==> config.mk <==
export PLATFORM = asap7
export DESIGN_NAME = clk_source_gen
export DESIGN_NICKNAME = d
export VERILOG_FILES = /design/src/rtl/clk_source_pkg.sv /design/src/rtl/clk_div_stage.sv /design/src/rtl/clk_source_gen.sv
export SDC_FILE = /design/constraint.sdc
export NUM_CORES = 1
export LEC_CHECK = 0
export BUFFER_PORTS_ARGS = -buffer_cell BUFx4_ASAP7_75t_R
export CELL_PAD_IN_SITES_DETAIL_PLACEMENT = 1
export CELL_PAD_IN_SITES_GLOBAL_PLACEMENT = 1
export CORE_ASPECT_RATIO = 0.75
export CORE_UTILIZATION = 40
export CORNER = WC
export CTS_CLUSTER_SIZE = 40
export DETAILED_ROUTE_END_ITERATION = 8
export PLACE_DENSITY_LB_ADDON = 0.1
export SKIP_CTS_REPAIR_TIMING = 1
export SLEW_MARGIN = 40
export SYNTH_ARGS = -nofsm -noshare
export SYNTH_HDL_FRONTEND = slang
export SYNTH_SLANG_ARGS = --single-unit
==> constraint.sdc <==
# times in ps, capacitances in fF
create_clock -name clk -period 440 [get_ports clk]
set_input_delay 66 -clock clk [delete_from_list [all_inputs] [get_ports clk]]
set_output_delay 66 -clock clk [all_outputs]
set_load 5 [all_outputs]
==> src/rtl/clk_source_pkg.sv <==
// =============================================================================
// Module : clk_source_pkg
// Brief  : Divisor/debounce constants and sizing helper for clk_source_gen.
// Rev    : 1.0  initial release
// =============================================================================
`default_nettype none

package clk_source_pkg;

  // Board build: 50 MHz clock, 0.5 / 1 / 2 s half-periods, 20 ms debounce
  localparam int DEF_DIV_FAST   = 25_000_000;
  localparam int DEF_DIV_MEDIUM = 50_000_000;
  localparam int DEF_DIV_SLOW   = 100_000_000;
  localparam int DEF_DEBOUNCE   = 1_000_000;

  // Simulation-scale values
  localparam int SIM_DIV_FAST   = 2;
  localparam int SIM_DIV_MEDIUM = 4;
  localparam int SIM_DIV_SLOW   = 8;
  localparam int SIM_DEBOUNCE   = 4;

  function automatic int cnt_width(input int n);
    return $clog2(n) + 1;
  endfunction

endpackage

`default_nettype wire

==> src/rtl/clk_div_stage.sv <==
// =============================================================================
// Module : clk_div_stage
// Brief  : Square-wave divider, half-period DIV clk cycles; optional first-high
//          tick when CLK_SOURCE_TICK_EN is defined.
// Rev    : 1.0  initial release
// =============================================================================
`default_nettype none

module clk_div_stage
  import clk_source_pkg::*;
#(
  parameter int DIV = 1
) (
  input  logic clk,
  input  logic rst_n,
`ifdef CLK_SOURCE_TICK_EN
  output logic tick,
`endif
  output logic clkOut
);

  localparam int            W    = cnt_width(DIV);
  localparam logic [W-1:0]  LAST = W'(DIV - 1);

  if (DIV < 1) begin : g_bad_div
    $error("clk_div_stage: DIV must be >= 1");
  end

  logic [W-1:0] cnt_q, cnt_d;
  logic         clk_out_q, clk_out_d;
`ifdef CLK_SOURCE_TICK_EN
  logic         tick_q, tick_d;
`endif

  always_comb begin
    cnt_d     = cnt_q + W'(1);
    clk_out_d = clk_out_q;
`ifdef CLK_SOURCE_TICK_EN
    tick_d    = 1'b0;
`endif
    if (cnt_q == LAST) begin
      cnt_d     = '0;
      clk_out_d = ~clk_out_q;
`ifdef CLK_SOURCE_TICK_EN
      // Pulse on the same edge that takes the divided clock high
      tick_d    = ~clk_out_q;
`endif
    end
  end

  always_ff @(posedge clk or negedge rst_n) begin
    if (!rst_n) begin
      cnt_q     <= '0;
      clk_out_q <= 1'b0;
`ifdef CLK_SOURCE_TICK_EN
      tick_q    <= 1'b0;
`endif
    end else begin
      cnt_q     <= cnt_d;
      clk_out_q <= clk_out_d;
`ifdef CLK_SOURCE_TICK_EN
      tick_q    <= tick_d;
`endif
    end
  end

  assign clkOut = clk_out_q;
`ifdef CLK_SOURCE_TICK_EN
  assign tick   = tick_q;
`endif

endmodule

`default_nettype wire

==> src/rtl/clk_source_gen.sv <==
// =============================================================================
// Module : clk_source_gen
// Brief  : Three divided clocks plus synchronized, debounced sw2/sw1 for the
//          clock-select stage. Define CLK_SOURCE_TICK_EN for tick outputs.
// Rev    : 1.0  initial release
// =============================================================================
`default_nettype none

module clk_source_gen
  import clk_source_pkg::*;
#(
  parameter int DIV_FAST   = DEF_DIV_FAST,
  parameter int DIV_MEDIUM = DEF_DIV_MEDIUM,
  parameter int DIV_SLOW   = DEF_DIV_SLOW,
  parameter int DEBOUNCE   = DEF_DEBOUNCE
) (
  input  logic clk,
  input  logic rst_n,
  input  logic swRaw2,
  input  logic swRaw1,
  output logic clkFast,
  output logic clkMedium,
  output logic clkSlow,
`ifdef CLK_SOURCE_TICK_EN
  output logic tickFast,
  output logic tickMedium,
  output logic tickSlow,
`endif
  output logic sw2,
  output logic sw1
);

  localparam int               DB_W    = cnt_width(DEBOUNCE);
  localparam logic [DB_W-1:0]  DB_LAST = DB_W'(DEBOUNCE - 1);

  if (DEBOUNCE < 1) begin : g_bad_debounce
    $error("clk_source_gen: DEBOUNCE must be >= 1");
  end

  clk_div_stage #(.DIV(DIV_FAST)) u_div_fast (
    .clk    (clk),
    .rst_n  (rst_n),
`ifdef CLK_SOURCE_TICK_EN
    .tick   (tickFast),
`endif
    .clkOut (clkFast)
  );

  clk_div_stage #(.DIV(DIV_MEDIUM)) u_div_medium (
    .clk    (clk),
    .rst_n  (rst_n),
`ifdef CLK_SOURCE_TICK_EN
    .tick   (tickMedium),
`endif
    .clkOut (clkMedium)
  );

  clk_div_stage #(.DIV(DIV_SLOW)) u_div_slow (
    .clk    (clk),
    .rst_n  (rst_n),
`ifdef CLK_SOURCE_TICK_EN
    .tick   (tickSlow),
`endif
    .clkOut (clkSlow)
  );

  logic [1:0] sw_raw;
  logic [1:0] sw_stable;

  assign sw_raw = {swRaw2, swRaw1};

  for (genvar i = 0; i < 2; i++) begin : g_debounce
    logic            sync1_q, sync1_d;
    logic            sync2_q, sync2_d;
    logic            stable_q, stable_d;
    logic [DB_W-1:0] cnt_q, cnt_d;

    always_comb begin
      sync1_d  = sw_raw[i];
      sync2_d  = sync1_q;
      stable_d = stable_q;
      cnt_d    = '0;
      // Any return to the accepted level restarts the hold window
      if (sync2_q != stable_q) begin
        if (cnt_q == DB_LAST) begin
          stable_d = sync2_q;
        end else begin
          cnt_d = cnt_q + DB_W'(1);
        end
      end
    end

    always_ff @(posedge clk or negedge rst_n) begin
      if (!rst_n) begin
        sync1_q  <= 1'b0;
        sync2_q  <= 1'b0;
        stable_q <= 1'b0;
        cnt_q    <= '0;
      end else begin
        sync1_q  <= sync1_d;
        sync2_q  <= sync2_d;
        stable_q <= stable_d;
        cnt_q    <= cnt_d;
      end
    end

    assign sw_stable[i] = stable_q;
  end

  assign sw2 = sw_stable[1];
  assign sw1 = sw_stable[0];

endmodule

`default_nettype wire
After elaboration in Yosys (flattened, before gate mapping)
Cells that the tools add are included.
{"block": "op_classes", "add_sub_neg": 5, "n_eq_ne": 7, "mux": 7, "bitwise_logic": 3, "reduce_logical": 2}
{"cell": "$mux W21", "count": 4}
{"cell": "$add A21 B1 Y21 const B", "count": 2}
{"cell": "$eq A21 B20 Y1 const B", "count": 2}
{"cell": "$add A28 B1 Y28 const B", "count": 1}
{"cell": "$eq A28 B27 Y1 const B", "count": 1}
{"cell": "$mux W28", "count": 1}
{"cell": "$add A27 B1 Y27 const B", "count": 1}
{"cell": "$eq A27 B26 Y1 const B", "count": 1}
{"cell": "$mux W27", "count": 1}
{"cell": "$add A26 B1 Y26 const B", "count": 1}
{"cell": "$eq A26 B25 Y1 const B", "count": 1}
{"cell": "$mux W26", "count": 1}
{"cell": "$reduce_and A2 Y1", "count": 2}
{"cell": "$not A1 Y1", "count": 3}
{"cell": "$ne A1 B1 Y1", "count": 2}
{"block": "totals", "register_bits": 132, "out_inout_bits": 5}

Longest topological paths before layout
Gate-level depths: netlist (run 1).
{"block": "depth", "depth_word": 3, "ltp_mapped": 8, "ltp_nobuf": 5}

By module
Synthesis (run 1) repeated with hierarchy kept, for this count alone.
{"block": "hier_totals", "cells_unflattened": 594, "hier_area_um2": 96.520}
{"mod": "clk_source_gen", "n_inst": 1, "cells_per_inst": 228, "area_per_inst_um2": 35.925}
{"mod": "clk_div_stage at u_div_medium", "n_inst": 1, "cells_per_inst": 127, "area_per_inst_um2": 20.689}
{"mod": "clk_div_stage at u_div_slow", "n_inst": 1, "cells_per_inst": 119, "area_per_inst_um2": 20.266}
{"mod": "clk_div_stage at u_div_fast", "n_inst": 1, "cells_per_inst": 120, "area_per_inst_um2": 19.639}

Least setup slack after synthesis (run 1)
No wires, ideal clock.
{"block": "synth_timing", "path_type": "reg2reg", "start": "register u_div_slow.cnt_q[0]", "end": "register u_div_slow.cnt_q[24]", "arrival_ps": 469.8, "slack_ps": -63.0, "stages_incl_launch_ff": 8, "path_buffers": 2, "cell_sequence": "DFFASRHQNx1 -> OR4x1 -> OR5x1 -> BUFx3 -> OR4x1 -> NOR3x1 -> OA211x2 -> BUFx2"}
{"block": "synth_via", "elab_chain_len": 2}
{"element": "from (decl)", "line": "clk_div_stage.sv:29", "text": "logic [W-1:0] cnt_q, cnt_d;"}
{"element": "from (signal assigned)", "line": "clk_div_stage.sv:59", "text": "cnt_q <= cnt_d;"}
{"element": "$add A28 B1 Y28 or $eq A28 B27 Y1 (tied branches)", "line": "clk_div_stage.sv:36, clk_div_stage.sv:41"}
{"element": "$mux W28 (*)", "line": "clk_div_stage.sv:41", "text": "if (cnt_q == LAST) begin"}
{"element": "named net u_div_slow.cnt_d[24]", "line": "clk_div_stage.sv:29"}
Mark *: on every way through the listed nets, which the timed path passes. The rest lies on a longest branch.
A chain may end at the register's enable or synchronous reset.

Final worst setup path (run 1)
{"block": "layout_timing", "start": "register u_div_slow.cnt_q[0]", "end": "register u_div_slow.cnt_q[24]"}
{"block": "layout_via", "elab_chain_len": 2}
{"element": "$add A28 B1 Y28 or $eq A28 B27 Y1 (tied branches)", "line": "clk_div_stage.sv:36, clk_div_stage.sv:41"}
{"element": "$mux W28 (*)", "line": "clk_div_stage.sv:41"}
Mark *: on every way between the ends. The rest lies on a longest branch, timed or not.

==> flow_summary.ini, run 1 <==
[cells_and_area]
syn2layout_area_growth_pct = 26.67
final_util_pct = 51.58
drive_gt1_share_pct = 36.17
design_area_um2 = 116.6
final_nets = 848
num_antenna_cells = 0

[placement]
gp_congestion = 0.5285
place_area_um2 = 109.1
place_ws_ps = -24.10
place_hpwl_mm = 1.184
io_buffers = 8

[power_and_ir_drop]
fin_total_pwr_w = 0.0004647
leakagePower_nw = 1322
ir_drop_v = 0.001696
power.density_nw_per_um2 = 3985

[global_route]
grt_pass1_wl_mm = 2.820
grt_use_total_pct = 7.261
grt_pass1_vias = 5999
overflow = 0
grt_max_degree = 53

[yosys]
syn_area_um2 = 92.04
synth_cell_types = 32
synth_common_cells = DFFASRHQNx1 (132), OR3x1 (52), AND3x1 (50), NAND2x1 (42), XOR2x2 (37)
ys_seq_area_share_pct = 54.36
synth_most_common_cell = DFFASRHQNx1
synth_area_leader_cell = DFFASRHQNx1
synth_top_area_share_pct = 54.36
syn_area_per_cell_um2 = 0.1661
ys_ff_latch = 132
synthFlopType = DFFASRHQNx1
syn_inst = 554
synth_area_leaders = DFFASRHQNx1 (54%), XOR2x2 (6.4%), OR3x1 (4.9%), AND3x1 (4.8%), NAND2x1 (4.0%)
yosysWarnings = 1
synthArstFlopShare_pct = 100.0

[detailed_routing]
wl_m3_um = 874
antenna_left = 0
wl_m4_um = 76
routed_via_density = 6.432
vias = 6130
wire_per_inst_um = 1.760
drtIter0Drc = 155
drt-total-wl_mm = 1.677
routedLengthm2_um = 709
firstDrtPassIters = 4
drc_errors = 0

[clock_tree]
numClockSinks = 132
cts_tree = done
cts-htree-levels = 4
clock_latency_ps = 128
cts_buffers = 17
root_buffer = BUFx4
clockBufferDepth = 2
clk_pin_slew_ps = 23

[critical_path]
crit_slowest_cell = DFFASRHQNx1
max_stage_delay_ps = 101
crit_path_max_fanout = 5
cp.arrival_ps = 548
critPathLaunchType = flop
path_common_cell = OR4x1
path_cells = OR4x1, OR5x1, OR4x1, NOR3x1, OA211x2
required_ps = 534
crit_type = flop to flop
worstSetupEndpointType = flop

[die]
start_util_pct = 40.72
die_width_um = 19.52
rows = 48
io-pin-count = 9
die_h_um = 15.14
coreArea_um2 = 226.0
die_area_um2 = 295.4

[timing]
fin_skew_ps = 12.07
hold_violations = 0
setup_ws_ps = -13.93
slew_headroom_pct = 66.91
report.final.setup_viol = 17
fmax_ghz = 2.203
rsz0062_at_grt = yes
min_period_ps = 453.9
worst_pin_slew_ps = 105.9
slew_viol_final = 0
finalCritPeriodShare_pct = 103.2

[status]
status = complete, but fails checks
violations = setup timing

[hold_path]
holdCritPathClass = input pin to asynchronous set/reset pin

[flow_run]
drv_cap = 0
-- metal layers --
metal	share of wire [%]	up-vias	global-route usage, %
M7	0	-	0
M6	0	0	0
M5	1.1	0	1.459
M4	4.5	20	2.500
M3	52	165	14.74
M2	42	3573	16.78
M1	-	2372	-
-- per-stage QoR --
step | hold WS [ps] | cells | TNS [ps]
floorplan | 37.75 | 685 | -663.6
global placement | 68.44 | 893 | -10.71
detailed placement | 69.20 | 893 | -58.94
CTS | -52.18 | 925 | -134.6
global route | 17.79 | 953 | -418.1
finish | 21.86 | 953 | -137.7
-- area by class of cell --
type	count	area, um^2
flip-flops and latches	132	50.04
fillers	1485	109.5
tie cells	132	5.774
inverters	33	1.473
well taps	96	2.799
repair buffers	160	12.52
clock inverters	10	0.8748
multi-input cells	368	38.94
clock buffers	22	4.170
-- worst max-delay path: cells and delay by family, from the launching register on --
family / cells / cell delay (ps)
AND/OR/NAND/NOR: 4 / 275
flip-flops: 1 / 101
AO/OA/AOI/OAI: 1 / 43
-- cell families after synthesis --
kind of cell / synth area share [%]
and+or+nand+nor: 27.74
buffers and inverters: 3.374
DFF: 54.36
other: 0.04752
AOI/OAI and AO/OA: 5.924
xor gates and xnor gates: 8.554
-- layout by cell type (no fill, tap or decap), types with 6 or more instances in the layout --
master       netlist  layout
XNOR2x2           11      11
DFFASRHQNx1      132     132
BUFx10             0      17
NAND2x1           42      42
BUFx3              2      15
BUFx4              0       8
TIEHIx1            1     132
INVx3              1       6
XOR2x2            37      37
OA211x2            7       7
OR3x1             52      51
OR4x1             32      31
INVx1             32      32
OR2x2             24      24
AND4x1            12      12
OAI21x1           30      30
AND2x2            25      25
BUFx2             16     133
AND3x1            50      50
NOR2x1             8       7
OR5x1             13      13
-- worst paths after layout --
| path | startpoint | end | slack, ps | cells after the start |
|---|---|---|---|---|
| hold reg to reg | g_debounce[0].sync1_q | g_debounce[0].sync2_q | 69 | 1 |
| setup / recovery | u_div_slow.cnt_q[0] | u_div_slow.cnt_q[24] | -14 | 5 |
| setup reg to reg | u_div_slow.cnt_q[0] | u_div_slow.cnt_q[24] | -14 | 5 |
| min in group clk | swRaw2 | g_debounce[1].sync1_q | 28 | 4 |
| hold / removal | rst_n | u_div_fast.cnt_q[24] | 22 | 4 |
| max in group asynchronous | rst_n | u_div_medium.cnt_q[9] | 354 | 4 |
-- report_power, final --
group / total, W / internal (W) / leakage [nW] / switching (W)
Clock: 0.000279 / 0.000162 / 98.8 / 0.000117
Combinational: 0.0000224 / 0.00000569 / 970 / 0.0000158
Sequential: 0.000163 / 0.000162 / 253 / 0.000000759
-- registers in the layout, summed over array words and instances (netlist names) --
signal / cells
u_div_medium.clkOut: 1
sw1: 1
g_debounce.sync1_q: 2
g_debounce.sync2_q: 2
u_div_fast.cnt_q: 26
u_div_slow.clkOut: 1
u_div_medium.cnt_q: 27
u_div_slow.cnt_q: 28
sw2: 1
g_debounce.cnt_q: 42
u_div_fast.clkOut: 1
Power figures use the tool's default switching activity.
==> run 2, diff against run 1 <==
--- a/config.mk
+++ b/config.mk
@@ -13,6 +13,7 @@
 export CORNER = WC
 export CTS_CLUSTER_SIZE = 40
 export DETAILED_ROUTE_END_ITERATION = 8
+export MAX_ROUTING_LAYER = M5
 export PLACE_DENSITY_LB_ADDON = 0.1
 export SKIP_CTS_REPAIR_TIMING = 1
 export SLEW_MARGIN = 40
==> flow_summary.ini, run 2 (synthesized netlist as in run 1, its figures left out) <==
[clock_tree]
cts_buffers = 17
clockBufferDepth = 2
cts-htree-levels = 4
cts_tree = done
clock_latency_ps = 124
clk_pin_slew_ps = 22
numClockSinks = 132
root_buffer = BUFx4

[critical_path]
path_cells = OR5x1, OR4x1, OR3x1, OR3x1, XOR2x2
crit_slowest_cell = DFFASRHQNx1
cp.arrival_ps = 539
path_buf_inv = 0
worstSetupEndpointType = flop
path_common_cell = OR3x1
r2r_start = u_div_medium.cnt_q[0]
cp_top_family = simple AND/OR/NAND/NOR gates
startpoint = u_div_medium.cnt_q[0]
crit_type = flop to flop
crit_path_max_fanout = 4
required_ps = 530
max_stage_delay_ps = 92
critPathLaunchType = flop

[die]
die_area_um2 = 295.4
die_h_um = 15.14
io-pin-count = 9
start_util_pct = 40.72
rows = 48
coreArea_um2 = 226.0
die_width_um = 19.52

[timing]
slew_headroom_pct = 67.15
worst_pin_slew_ps = 105.1
setup_ws_ps = -8.556
finalCritPeriodShare_pct = 101.9
report.final.setup_viol = 12
rsz0062_at_grt = yes
whs_ps = 14.16
min_period_ps = 448.6
fin_skew_ps = 8.462
slew_viol_final = 0
fmax_ghz = 2.229
hold_violations = 0

[placement]
place_ws_ps = -22.60
io_buffers = 8
place_area_um2 = 109.1
place_hpwl_mm = 1.186
gp_congestion = 0.5565

[cells_and_area]
final_cell_mix = BUFx2 (139), DFFASRHQNx1 (132), TIEHIx1 (132)
final_common_cell = BUFx2
final_util_pct = 51.67
largest_reg_flops = 42
top_register = g_debounce.cnt_q
design_area_um2 = 116.8
num_antenna_cells = 0
fill_cells = 1494
drive_gt1_share_pct = 36.47
largestRegisters = g_debounce.cnt_q: 42 flops, u_div_slow.cnt_q: 28 flops, u_div_medium.cnt_q: 27 flops
final_nets = 852
syn2layout_area_growth_pct = 26.90

[power_and_ir_drop]
ir_drop_v = 0.001816
leakagePower_nw = 1323
power.density_nw_per_um2 = 3939

[detailed_routing]
routed_via_density = 6.393
drt-total-wl_mm = 1.684
wire_per_inst_um = 1.760
drtIter0Drc = 162
firstDrtPassIters = 3
vias = 6118
antenna_left = 0
drc_errors = 0

[hold_path]
holdCritPathClass = input pin to asynchronous set/reset pin

[global_route]
grt_pass1_wl_mm = 2.811
grt_pass1_vias = 6019
grt_max_degree = 53
grt_use_total_pct = 9.377
overflow = 0

[flow_run]
drv_cap = 0

[status]
status = complete, but fails checks
violations = setup timing
run 2: area by class of cell:
class                   instances  area, um^2  share of cell area (%)
clock buffers                  22       4.068                   3.483
clock inverters                10      0.8894                  0.7615
inverters                      33       1.473                   1.261
multi-input cells             368       38.99                   33.38
flip-flops and latches        132       50.04                   42.84
well taps                      96       2.799                   2.397
tie cells                     132       5.774                   4.943
repair buffers                164       12.77                   10.94
run 2: report_power, final:
part	switching (W)	leakage (nW)	total [W]	internal [W]
Combinational	0.0000159	973	0.0000229	0.00000596
Sequential	0.000000746	253	0.000163	0.000162
Clock	0.000117	96.8	0.000274	0.000157
Total	0.000133	1320	0.000460	0.000325
run 2: metal layers:
metal	routed length (um)	track usage (%)	share of wire, %	vias to the layer above
M7	0	-	0	-
M2	721	16.65	43	3532
M6	0	-	0	0
M1	-	-	-	2380
M3	864	14.68	51	180
M4	75	2.144	4.5	26
M5	22	1.655	1.3	0
run 2: worst min-delay path, delay by kind of cell:
family / cells / cell delay, ps
buffers and inverters: 4 / 107
run 2: worst paths after layout:
check	end	slack (ps)	cells after the start
worst max-delay path	u_div_medium.cnt_q[26]	-9	5
worst max register to register	u_div_medium.cnt_q[26]	-9	5
max in group asynchronous	u_div_medium.cnt_q[25]	314	5
worst min register to register	g_debounce[0].sync2_q	69	1
min in group clk	g_debounce[0].sync1_q	32	4
worst min-delay path	u_div_medium.cnt_q[13]	14	4
run 2: through the flow:
stage           power, W  setup TNS (ps)  instances
4_1_cts        0.0004628          -145.4        925
3_3_place_gp   0.0001876          -10.75        893
5_1_grt        0.0004773          -272.7        957
6_report       0.0004601          -58.01        957
3_5_place_dp   0.0001877          -64.03        893
2_1_floorplan  0.0001787          -663.6        685
==> run 3, diff against run 2 <==
--- a/config.mk
+++ b/config.mk
@@ -16,6 +16,7 @@
 export MAX_ROUTING_LAYER = M5
 export PLACE_DENSITY_LB_ADDON = 0.1
 export SKIP_CTS_REPAIR_TIMING = 1
+export SKIP_LAST_GASP = 1
 export SLEW_MARGIN = 40
 export SYNTH_ARGS = -nofsm -noshare
 export SYNTH_HDL_FRONTEND = slang
==> flow_summary.ini, run 3 (synthesized netlist as in run 1, its figures left out) <==
[timing]
finalCritPeriodShare_pct = 102.3
fin_skew_ps = 8.431
whs_ps = 14.09
slew_headroom_pct = 67.15
rsz0062_at_grt = yes
setup_ws_ps = -10.14
report.final.setup_viol = 12
hold_violations = 0
fmax_ghz = 2.222
slew_viol_final = 0
min_period_ps = 450.1
worst_pin_slew_ps = 105.1

[detailed_routing]
routed_via_density = 6.399
drtIter0Drc = 144
drc_errors = 0
antenna_left = 0
wire_per_inst_um = 1.761
vias = 6124
firstDrtPassIters = 3
drt-total-wl_mm = 1.685

[die]
die_width_um = 19.52
start_util_pct = 40.72
rows = 48
die_area_um2 = 295.4
coreArea_um2 = 226.0
die_h_um = 15.14
io-pin-count = 9

[placement]
place_hpwl_mm = 1.186
place_ws_ps = -22.60
dp_cells = 893
gp_congestion = 0.5565
place_area_um2 = 109.1
io_buffers = 8

[power_and_ir_drop]
leakagePower_nw = 1322
ir_drop_v = 0.001818
power.density_nw_per_um2 = 3942

[flow_run]
drv_cap = 0

[cells_and_area]
largest_reg_flops = 42
final_nets = 852
top_register = g_debounce.cnt_q
final_cells = 957
design_area_um2 = 116.8
final_common_cell = BUFx2
num_antenna_cells = 0
syn2layout_area_growth_pct = 26.88
drive_gt1_share_pct = 36.47
final_cell_mix = BUFx2 (140), DFFASRHQNx1 (132), TIEHIx1 (132)
final_util_pct = 51.66
largestRegisters = g_debounce.cnt_q: 42 flops, u_div_slow.cnt_q: 28 flops, u_div_medium.cnt_q: 27 flops

[global_route]
overflow = 0
grt_pass1_vias = 6019
grt_use_total_pct = 9.377
grt_max_degree = 53
globalRoutem3Util_pct = 14.68
grt_use_m4_pct = 2.144
m2_usage_pct = 16.65
grt_pass1_wl_mm = 2.811
grt-busiest-layer = M2

[critical_path]
rrSetupSlack_ps = -10
critPathLaunchType = flop
max_stage_delay_ps = 94
crit_path_max_fanout = 7
cp.arrival_ps = 543
crit_slowest_cell = DFFASRHQNx1
crit_type = flop to flop
path_cells = OR5x1, OR4x2, BUFx2, OR3x1, NAND2x1, AND3x1
worstSetupEndpointType = flop
required_ps = 533

[clock_tree]
cts-htree-levels = 4
cts_tree = done
numClockSinks = 132
root_buffer = BUFx4
clk_pin_slew_ps = 23
clockBufferDepth = 2
cts_buffers = 17
clock_latency_ps = 125

[hold_path]
holdCritPathClass = input pin to asynchronous set/reset pin

[status]
violations = setup timing
status = complete, but fails checks
-- run 3: cell count changes in the layout (fill, tap and decap cells not counted) --
cell	change
BUFx3	-1
BUFx2	+1
-- run 3: cell type report --
type | instances | area (um^2)
clock buffers | 22 | 4.068
clock inverters | 10 | 0.8894
fillers | 1496 | 109.3
inverters | 33 | 1.473
multi-input cells | 368 | 38.99
flip-flops and latches | 132 | 50.04
well taps | 96 | 2.799
tie cells | 132 | 5.774
repair buffers | 164 | 12.76
-- run 3: worst paths after layout --
kind / startpoint / endpoint / depth (start not counted)
min in group clk: swRaw1 / g_debounce[0].sync1_q / 4
min: rst_n / u_div_medium.cnt_q[13] / 4
max in group asynchronous: rst_n / u_div_medium.cnt_q[25] / 5
min reg2reg: g_debounce[0].sync1_q / g_debounce[0].sync2_q / 1
max reg2reg: g_debounce[0].cnt_q[3] / g_debounce[0].cnt_q[17] / 6
max: g_debounce[0].cnt_q[3] / g_debounce[0].cnt_q[17] / 6
-- run 3: report_power, final --
part	internal, W	total [W]	switching, W
registers	0.000162	0.000163	0.000000746
logic	0.00000596	0.0000228	0.0000159
clock network	0.000157	0.000274	0.000117
-- run 3: critical path, delay by kind of cell (launching register included) --
| kind | cells | cell delay [ps] |
|---|---|---|
| flops | 1 | 94 |
| simple gates | 5 | 282 |
| buf+inv | 1 | 42 |
-- run 3: per-stage QoR --
step,TNS (ps),total power (W)
floorplan,-663.6,0.0001787
global placement,-10.75,0.0001876
detailed placement,-64.03,0.0001877
CTS,-145.4,0.0004628
global route,-287.8,0.0004773
finish,-63.81,0.0004603
-- run 3: routing by layer --
layer,wire [um],part of all wire (%)
M7,0,0
M6,0,0
M5,22,1.3
M4,71,4.2
M3,867,51
M2,723,43
